===== src/rtl/nbit_adder.sv =====
// N-bit ripple-carry adder with carry-in, carry-out and signed overflow.
// The sum, carry and overflow flag are registered, giving one cycle of latency.

module fa_cell (
    input  logic a,
    input  logic b,
    input  logic ci,
    output logic s,
    output logic co
);
    logic p;

    assign p  = a ^ b;
    assign s  = p ^ ci;
    assign co = (a & b) | (ci & p);
endmodule

module nbit_adder #(
    parameter int N = 4
) (
    input  logic         clk,
    input  logic         rst_n,
    input  logic [N-1:0] a,
    input  logic [N-1:0] b,
    input  logic         cin,
    output logic [N-1:0] s,
    output logic         cout,
    output logic         ovf
);
    typedef struct packed {
        logic [N-1:0] s;
        logic         cout;
        logic         ovf;
    } res_t;

    logic [N:0]   c;
    logic [N-1:0] s_next;
    res_t         res_d;
    res_t         res_q;

    assign c[0] = cin;

    for (genvar i = 0; i < N; i++) begin : g_bit
        fa_cell u_fa (
            .a  (a[i]),
            .b  (b[i]),
            .ci (c[i]),
            .s  (s_next[i]),
            .co (c[i+1])
        );
    end

    // Overflow: carry into the MSB differs from carry out of it.
    assign res_d.s    = s_next;
    assign res_d.cout = c[N];
    assign res_d.ovf  = c[N] ^ c[N-1];

    always_ff @(posedge clk or negedge rst_n) begin
        if (!rst_n) res_q <= '0;
        else        res_q <= res_d;
    end

    assign s    = res_q.s;
    assign cout = res_q.cout;
    assign ovf  = res_q.ovf;
endmodule


===== config.mk =====
export PLATFORM = asap7
export DESIGN_NAME = nbit_adder
export DESIGN_NICKNAME = d
export VERILOG_FILES = /design/src/rtl/nbit_adder.sv
export SDC_FILE = /design/constraint.sdc
export NUM_CORES = 1
export LEC_CHECK = 0
export BUFFER_PORTS_ARGS = -buffer_cell BUFx2_ASAP7_75t_R
export CORE_AREA = 1 1 5.1 5.3
export CORNER = TC
export DETAILED_ROUTE_END_ITERATION = 10
export DIE_AREA = 0 0 6.1 6.3
export SYNTH_ARGS = -nofsm -noshare
export SYNTH_HDL_FRONTEND = slang
export SYNTH_SLANG_ARGS = --single-unit

===== constraint.sdc =====
# times in ps, capacitances in fF
create_clock -name clk -period 300 [get_ports clk]
set_input_delay 60 -clock clk [delete_from_list [all_inputs] [get_ports clk]]
set_output_delay 60 -clock clk [all_outputs]
set_load 2 [all_outputs]

# Word level (Yosys, flattened, before mapping)
# Index checks and enable logic that the tools add are counted.
dict set report word_totals {
  register_bits 6
  latch_bits 0
  ramBits 0
  rom_bits 0
  inputBits 11
  word_cells 24
  mem_count 0
}
dict set report op_classes {
  add_sub_neg 0
  mul 0
  n_div 0
  magnitude_cmp 0
  n_eq_ne 0
  shift 0
  mux 0
  bitwise 21
  reduce_logical 0
}
# op count
set op_table {}
lappend op_table {{1-bit bitwise XOR} 9}
lappend op_table {{1-bit bitwise AND} 8}
lappend op_table {{1-bit OR} 4}

# Depth between registers and ports, before layout
# Gate-level depths: netlist of the first run.
dict set report depth {
  word_depth 10
  depth_mapped 7
}

# Cells and area by module
# A second synthesis of the first run with hierarchy kept.
dict set report unflattened {
  hier_cells 26
  hier_area_um2 4.155
}
# module instances cells_each area_each_um2 seq_area_each_um2
set modules_own_cells {}
lappend modules_own_cells {nbit_adder 1 14 2.756 2.274}
lappend modules_own_cells {fa_cell 4 3 0.350 0.000}

# Worst setup path before layout of the first run
# OpenSTA, ideal clock, no wires.
dict set report synth_timing {
  path_kind {input-to-reg}
  startpoint {input b[0]}
  endpoint {register res_q (netlist bit s[3])}
  setup_time_ps 24.7
  arrival_time_ps 209.7
  path_slack_ps 65.6
  path_stages 6
  path_buffers 0
  cell_sequence {FAx1 > INVx1 > FAx1 > FAx1 > INVx2 > FAx1}
}
dict set report synth_via {
  elab_chain_len 8
  word_cells_on_any_way 9
  classes_between {bitwise: 9}
}
# element line_no
set synth_lines {}
lappend synth_lines {{start: declaration} 24} ;# input logic [N-1:0] b,
lappend synth_lines {{1-bit bitwise XOR} 13} ;# assign p = a ^ b;
lappend synth_lines {{1-bit bitwise AND} 15} ;# assign co = (a & b) | (ci & p);
lappend synth_lines {{1-bit OR *} 15}
lappend synth_lines {{1-bit bitwise AND *} 15}
lappend synth_lines {{1-bit OR *} 15}
lappend synth_lines {{1-bit bitwise AND *} 15}
lappend synth_lines {{1-bit OR *} 15}
lappend synth_lines {{1-bit bitwise XOR *} 14} ;# assign s = p ^ ci;
lappend synth_lines {{named net g_bit[3].u_fa.s} 8} ;# output logic s,
lappend synth_lines {{end signal: assignment} 60} ;# else res_q <= res_d;
lappend synth_lines {{end: declaration} 39} ;# res_t res_q;
# Mark *: on every way through the listed nets, which the timed path passes. The rest lies on a longest branch.

# Worst setup path in the final report of the first run
# Same ends and word-level chain as after synthesis.

==> results.toml, run 1 <==
[run_status]
status = "finished, final reports clean"

[sta]
post-route-period-util = 0.7646
slew_headroom = 0.8305
setup_violations = 0
drv_slew = 0
tightestPinTransition_ps = 54.23
period_needed_ps = 229.4
finalHoldViolCount = 0
totalNegativeSetupSlack_ps = 0
fin_ws_ps = 70.63
fmax_mhz = 4360
grt_setup_unrepaired = "no"

[clock_network]
cts_buffers = 3
cts_setup_buffers = 0
cts_tree = "built"
cts-root-buf = "BUFx2"
htree_num_levels = 1
clkTransAtPathRegs_ps = 11
cts.sinks = 6
cts_resized = 0
cts_hold_buf = 0
cts.path.max_buffers = 2

[detailed_routing]
drc_errors = 0
routed_wl_um = 58
drt_iter0_markers = 7
drtAntennaViolNets = 0
wl_m4_um = 13
firstDrtPassIters = 2
vias = 260
m3_length_um = 23
via_per_inst = 3.171
wl_m2_um = 9
wl_per_cell_um = 0.7073

[yosys]
synthCells = 28
yosysWarningCount = 1
synth.distinct_cells = 7
netlist_area_sq_um = 4.112
syn_avg_cell_area_sq_um = 0.1469
ys_seq_area_frac = 0.5532
yosys_register_bits = 6

[worst_hold_path]
hold_class = "in -> async"

[grt]
grt_pass1_wl_um = 102
grt_pass1_vias = 311
grt_max_degree = 7
grt_usage = 0.02414
gr-total-overflow = 0

[place]
port_buffers = 16
globalplace.congestion = 0.4573
hpwlAfterDp_um = 57.30
dpl_cell_area_sq_um = 6.371
dp_cells = 79
place_ws_ps = 36.02

[floorplan]
die_h_um = 6.300
io_pins = 17
rows = 15
die_w_um = 6.100
initial_core_util = 0.2507
core_sq_um = 16.40
dieArea_sq_um = 38.43

[cells_and_area]
nets = 69
antenna_cells = 0
drive_above_1_share = 0.4423
final_area_sq_um = 6.590
area_growth_pct = 60.27
num-fill-cells = 108
fin_cells = 82

[critical_path]
worstSetupPathType = "in -> reg"
cp_slowest_stage_delay_ps = 40
cp.required_ps = 309
cp_slowest_cell = "FAx1"
crit_family = "adder cells"
cp-start-kind = "input pin"
critPathLaunch = "b[0]"
crit_top_cell = "FAx1"
crit_path_end_kind = "register"
path_max_fanout = 2
crit_chain = "BUFx2 -> FAx1 -> INVx1 -> FAx1 -> FAx1 -> INVx2 -> FAx1"
path_buf_inv = 3
cp.arrival_ps = 239

[run]
drv_cap = 0

[pwr]
powerDensity_nw_per_um2 = 9212
peakVddDrop_v = 0.001586
leakagePower_uw = 0.003298
==> worst paths after layout <==
path | slack, ps | end | cells after the start
setup / recovery | 71 | s[3]$_DFF_PN0_ | 7
hold / removal | 19 | ovf$_DFF_PN0_ | 1
max in group asynchronous | 268 | s[3]$_DFF_PN0_ | 1
min in group clk | 52 | ovf$_DFF_PN0_ | 3
==> kinds of logic after synthesis <==
family | Yosys count | synth area share
fa+ha+maj | 4 | 0.1986
buf+inv | 14 | 0.1596
flops | 6 | 0.5532
other cells | 1 | 0.01064
simple gates | 3 | 0.07801
==> Yosys cell counts, drive strengths merged <==
| cell | number | share of area |
|---|---|---|
| DFFASRHQN | 6 | 0.55 |
| FA | 4 | 0.20 |
| INV | 14 | 0.16 |
| NAND2 | 1 | 0.035 |
| OR3 | 2 | 0.043 |
| TIEHI | 1 | 0.011 |
==> where the power goes <==
part           switching (uW)  internal [uW]  leakage, uW
Combinational            9.61           8.12      0.00203
Clock                    7.45           10.1     0.000205
Sequential              0.974           24.5      0.00106
==> sequential cells by signal, indices dropped and copies added (netlist names) <==
signal  count
cout        1
s           4
ovf         1
==> metal layers <==
| metal | GRT usage | vias to the layer above | share of wire |
|---|---|---|---|
| M6 | 0 | 0 | 0 |
| M3 | 0.03417 | 25 | 0.40 |
| M5 | 0.04570 | 0 | 0.21 |
| M2 | 0.02612 | 118 | 0.16 |
| M7 | 0 | - | 0 |
| M1 | - | 105 | - |
| M4 | 0.01835 | 12 | 0.22 |
==> cells in the final DEF, fill, tap and decap left out, drive strengths merged <==
cell type   n
FA          4
INV        14
NAND2       1
OR3         2
TIEHI       6
BUF        19
DFFASRHQN   6
==> stage by stage <==
step	power, uW	hold slack, ps	util
6_report	60.71	18.61	0.4018
5_1_grt	63.51	17.80	0.4018
4_1_cts	61.34	18.30	0.4018
3_5_place_dp	43.84	57.03	0.3884
3_3_place_gp	43.57	56.69	0.3884
2_1_floorplan	35.88	38.84	-
==> cell type report <==
class | count | area (sq um) | area share
Inverter | 14 | 0.6561 | 0.09956
Tap cell | 30 | 0.8748 | 0.1327
Timing Repair Buffer | 16 | 1.166 | 0.1770
Multi-Input combinational cell | 7 | 1.137 | 0.1726
Tie cell | 6 | 0.2624 | 0.03982
Sequential cell | 6 | 2.274 | 0.3451
Clock buffer | 3 | 0.2187 | 0.03319
No activity file was read; power rests on OpenSTA's default activity.
==> run 2: changes to the inputs <==
==> constraint.sdc (replaced) <==
# times in ps, capacitances in fF
create_clock -name clk -period 190 [get_ports clk]
set_input_delay 38 -clock clk [delete_from_list [all_inputs] [get_ports clk]]
set_output_delay 38 -clock clk [all_outputs]
set_load 2 [all_outputs]
==> results.toml, run 2 (same netlist as run 1, synthesis figures left out) <==
[run_status]
status = "finished with violations"
violations = "setup timing"

[clock_network]
cts_buffers = 3
cts.sinks = 6
cts.path.max_buffers = 2
cts_setup_buffers = 0
cts_tree = "built"
htree_num_levels = 1
cts-root-buf = "BUFx2"
clkTransAtPathRegs_ps = 11

[sta]
grt_setup_unrepaired = "yes"
post-route-period-util = 1.064
totalNegativeSetupSlack_ps = -16.97
period_needed_ps = 202.2
tightestPinTransition_ps = 53.35
setup_violations = 2
fmax_mhz = 4945
slew_headroom = 0.8333
drv_slew = 0
finalHoldViolCount = 0
fin_ws_ps = -12.21
fin_hold_ws_ps = 11.75

[cells_and_area]
antenna_cells = 0
drive_above_1_share = 0.4528
layout_commonest_cell = "BUFx2"
fin_cells = 83
num-fill-cells = 98
largest_reg_flops = 4
nets = 70
area_growth_pct = 72.32
final_area_sq_um = 7.086
layout_common_cells = "BUFx2, INVx1, DFFASRHQNx1, TIEHIx1, FAx1"
utilization = 0.4320

[grt]
top_usage_layer = "M5"
grt_pass1_wl_um = 100
gr-total-overflow = 0
grt_max_degree = 7
use_m2 = 0.03441
grt_pass1_vias = 297
grt_use_m3 = 0.03092
m4_usage = 0.01720
grt_usage = 0.02374

[detailed_routing]
drt_iter0_markers = 9
vias = 251
via_per_inst = 3.024
firstDrtPassIters = 2
routed_wl_um = 57
drtAntennaViolNets = 0
drc_errors = 0
wl_per_cell_um = 0.6867

[place]
port_buffers = 16
dpl_cell_area_sq_um = 6.371
dp_cells = 79
hpwlAfterDp_um = 55.80
globalplace.congestion = 0.4573

[critical_path]
cp_slowest_cell = "FAx1"
worstSetupPathType = "in -> reg"
cp-start-kind = "input pin"
cp.arrival_ps = 212
path_max_fanout = 2
cp_slowest_stage_delay_ps = 40
cp.required_ps = 199
crit_path_end_kind = "register"
crit_top_cell = "FAx1"
crit_chain = "BUFx12f -> FAx1 -> INVx1 -> FAx1 -> FAx1 -> INVx2 -> FAx1"

[floorplan]
core_sq_um = 16.40
die_h_um = 6.300
rows = 15
initial_core_util = 0.2507
io_pins = 17
dieArea_sq_um = 38.43
die_w_um = 6.100

[pwr]
powerDensity_nw_per_um2 = 13940
leakagePower_uw = 0.004116
peakVddDrop_v = 0.002437

[worst_hold_path]
hold_class = "in -> async"

[run]
drv_cap = 0
==> run 2: cell count changes in the layout (fill, tap and decap cells not counted) <==
cell,previous run,this run
BUFx12f,0,2
BUFx2,19,17
BUFx4f,0,1
==> run 2: repair_timing <==
item,4_1_cts,5_1_grt
pin swaps,4,4
hold buffers,1,0
setup endpoints to repair,2,2
hold endpoints to repair,6,0
gates resized for setup,9,1
==> run 2: power breakdown <==
part           internal [uW]  switching (uW)
Clock                   15.9            11.9
Combinational           15.6            15.2
Sequential              38.6            1.52
Total                   70.1            28.6
==> run 2: path summary, 6_finish.rpt <==
kind / from / end / slack (ps) / cells after the start
worst max-delay path: a[0] / s[3]$_DFF_PN0_ / -12 / 7
worst min-delay path: rst_n / s[0]$_DFF_PN0_ / 12 / 2
max in group asynchronous: rst_n / s[3]$_DFF_PN0_ / 164 / 2
min in group clk: cin / s[0]$_DFF_PN0_ / 27 / 3
==> run 2: metrics by stage <==
| step | total power [uW] | setup slack (ps) |
|---|---|---|
| final | 98.75 | -12.21 |
| after global routing | 103.9 | -19.32 |
| after floorplan | 56.65 | -22.43 |
| after global placement | 68.90 | -50.20 |
| after CTS | 99.07 | -19.11 |
| after detailed placement | 69.14 | -52.14 |
==> run 2: worst max-delay path, delay by kind of cell <==
family                   cells  cell delay, ps
buffers and inverters        3              49
adder cells (fa/ha/maj)      4             123
==> run 2: area by class of cell <==
class	instances	area [sq um]	share of cell area
well taps	30	0.8748	0.1235
multi-input cells	7	1.137	0.1605
tie cells	6	0.2624	0.03704
repair buffers	17	1.662	0.2346
clock buffers	3	0.2187	0.03086
flip-flops and latches	6	2.274	0.3210
inverters	14	0.6561	0.09259
==> run 2: layer usage <==
layer,routed length [um],vias to the layer above
M3,23,22
M7,0,-
M2,12,111
M1,-,107
M4,12,11
M6,0,0
M5,9,0
==> run 3: changes to the inputs <==
--- a/config.mk
+++ b/config.mk
@@ -10,6 +10,7 @@
 export CORNER = TC
 export DETAILED_ROUTE_END_ITERATION = 10
 export DIE_AREA = 0 0 6.1 6.3
+export MAX_ROUTING_LAYER = M5
 export SYNTH_ARGS = -nofsm -noshare
 export SYNTH_HDL_FRONTEND = slang
 export SYNTH_SLANG_ARGS = --single-unit
==> results.toml, run 3 (same netlist as run 1, synthesis figures left out) <==
[pwr]
leakagePower_uw = 0.003912
powerDensity_nw_per_um2 = 14130
finalPower_uw = 98.51
peakVddDrop_v = 0.002258

[clock_network]
cts-root-buf = "BUFx2"
cts_tree = "built"
clkTransAtPathRegs_ps = 12
cts_setup_buffers = 0
cts_buffers = 3
cts.path.max_buffers = 2
htree_num_levels = 1
cts.sinks = 6

[grt]
grt_pass1_vias = 288
grt_max_degree = 7
grt_usage = 0.03342
gr-total-overflow = 0
grt_pass1_wl_um = 107

[critical_path]
crit_path_end_kind = "register"
cp_slowest_cell = "FAx1"
crit_chain = "BUFx12f -> FAx1 -> INVx1 -> FAx1 -> FAx1 -> INVx2 -> FAx1"
timing.critical_path.to = "s[3]$_DFF_PN0_"
cp.arrival_ps = 215
path_depth = 7
path_max_fanout = 2
path_buf_inv = 3
crit_top_cell = "FAx1"
critPathLaunch = "cin"
cp.required_ps = 200
cp-start-kind = "input pin"
crit_family = "adder cells"
worstSetupPathType = "in -> reg"
cp_slowest_stage_delay_ps = 39

[place]
port_buffers = 16
dpl_cell_area_sq_um = 6.371
globalplace.congestion = 0.4732
dp_cells = 79
hpwlAfterDp_um = 60.40

[floorplan]
rows = 15
die_w_um = 6.100
die_h_um = 6.300
dieArea_sq_um = 38.43
initial_core_util = 0.2507
io_pins = 17
core_sq_um = 16.40

[cells_and_area]
final_area_sq_um = 6.969
drive_above_1_share = 0.4528
nets = 70
antenna_cells = 0
num-fill-cells = 94
largest_reg_flops = 4
layout_commonest_cell = "BUFx2"
layout_common_cells = "BUFx2, INVx1, DFFASRHQNx1, TIEHIx1, FAx1"
area_growth_pct = 69.49
fin_cells = 83

[detailed_routing]
drc_errors = 0
routed_wl_um = 63
m3_length_um = 26
firstDrtPassIters = 2
wl_per_cell_um = 0.7590
drt_iter0_markers = 8
via_per_inst = 3.048
wl_m4_um = 8
drtAntennaViolNets = 0
wl_m2_um = 15
vias = 253

[sta]
fmax_mhz = 4886
grt_setup_unrepaired = "yes"
tightestPinTransition_ps = 53.41
period_needed_ps = 204.7
setup_violations = 2
fin_hold_ws_ps = 11.71
post-route-period-util = 1.077
fin_ws_ps = -14.67
drv_slew = 0
totalNegativeSetupSlack_ps = -22.53
finalHoldViolCount = 0
slew_headroom = 0.8331

[run]
drv_cap = 0

[run_status]
status = "finished with violations"
violations = "setup timing"

[worst_hold_path]
hold_class = "in -> async"
==> run 3: cell count changes in the layout (fill, tap and decap cells not counted) <==
cell	change
BUFx12f	-1
BUFx6f	+1
==> run 3: layout make-up <==
class,count,area (sq um),share of cell area
clock buffer,3,0.2187,0.03138
inverter,14,0.6561,0.09414
multi-input combinational,7,1.137,0.1632
sequential,6,2.274,0.3264
tap,30,0.8748,0.1255
tie,6,0.2624,0.03766
timing repair buffer,17,1.545,0.2218
==> run 3: worst min path at each step <==
stage,from,end,slack [ps],cells after the start
2_1_floorplan,rst_n,cout$_DFF_PN0_,17,0
3_3_place_gp,rst_n,s[0]$_DFF_PN0_,35,1
3_5_place_dp,rst_n,s[0]$_DFF_PN0_,35,1
4_1_cts,rst_n,s[3]$_DFF_PN0_,11,2
5_1_grt,rst_n,s[3]$_DFF_PN0_,12,2
6_report,rst_n,s[3]$_DFF_PN0_,12,2
==> run 3: per-stage QoR <==
step	util	setup WS, ps
2_1_floorplan	-	-22.43
3_3_place_gp	0.3884	-49.58
3_5_place_dp	0.3884	-56.99
4_1_cts	0.4249	-20.99
5_1_grt	0.4249	-25.85
6_report	0.4249	-14.67
==> run 3: power by group <==
part / switching, uW / leakage [uW] / internal (uW)
sequential: 1.50 / 0.00106 / 38.6
clock: 12.1 / 0.000205 / 16.0
combinational: 15.4 / 0.00264 / 14.9
==> run 3: what timing repair did <==
action / CTS / global route
setup endpoints to repair: 2 / 3
endpoints found under the hold margin: 6 / 0
hold buffers: 1 / 0
cloned: 0 / 0
resized for setup: 9 / 0
pin swaps: 4 / 3
==> run 3: layer usage <==
metal | GRT usage | share of wire
M6 | - | 0
M4 | 0.009174 | 0.13
M7 | - | 0
M3 | 0.03580 | 0.41
M5 | 0.04679 | 0.19
M2 | 0.03958 | 0.24
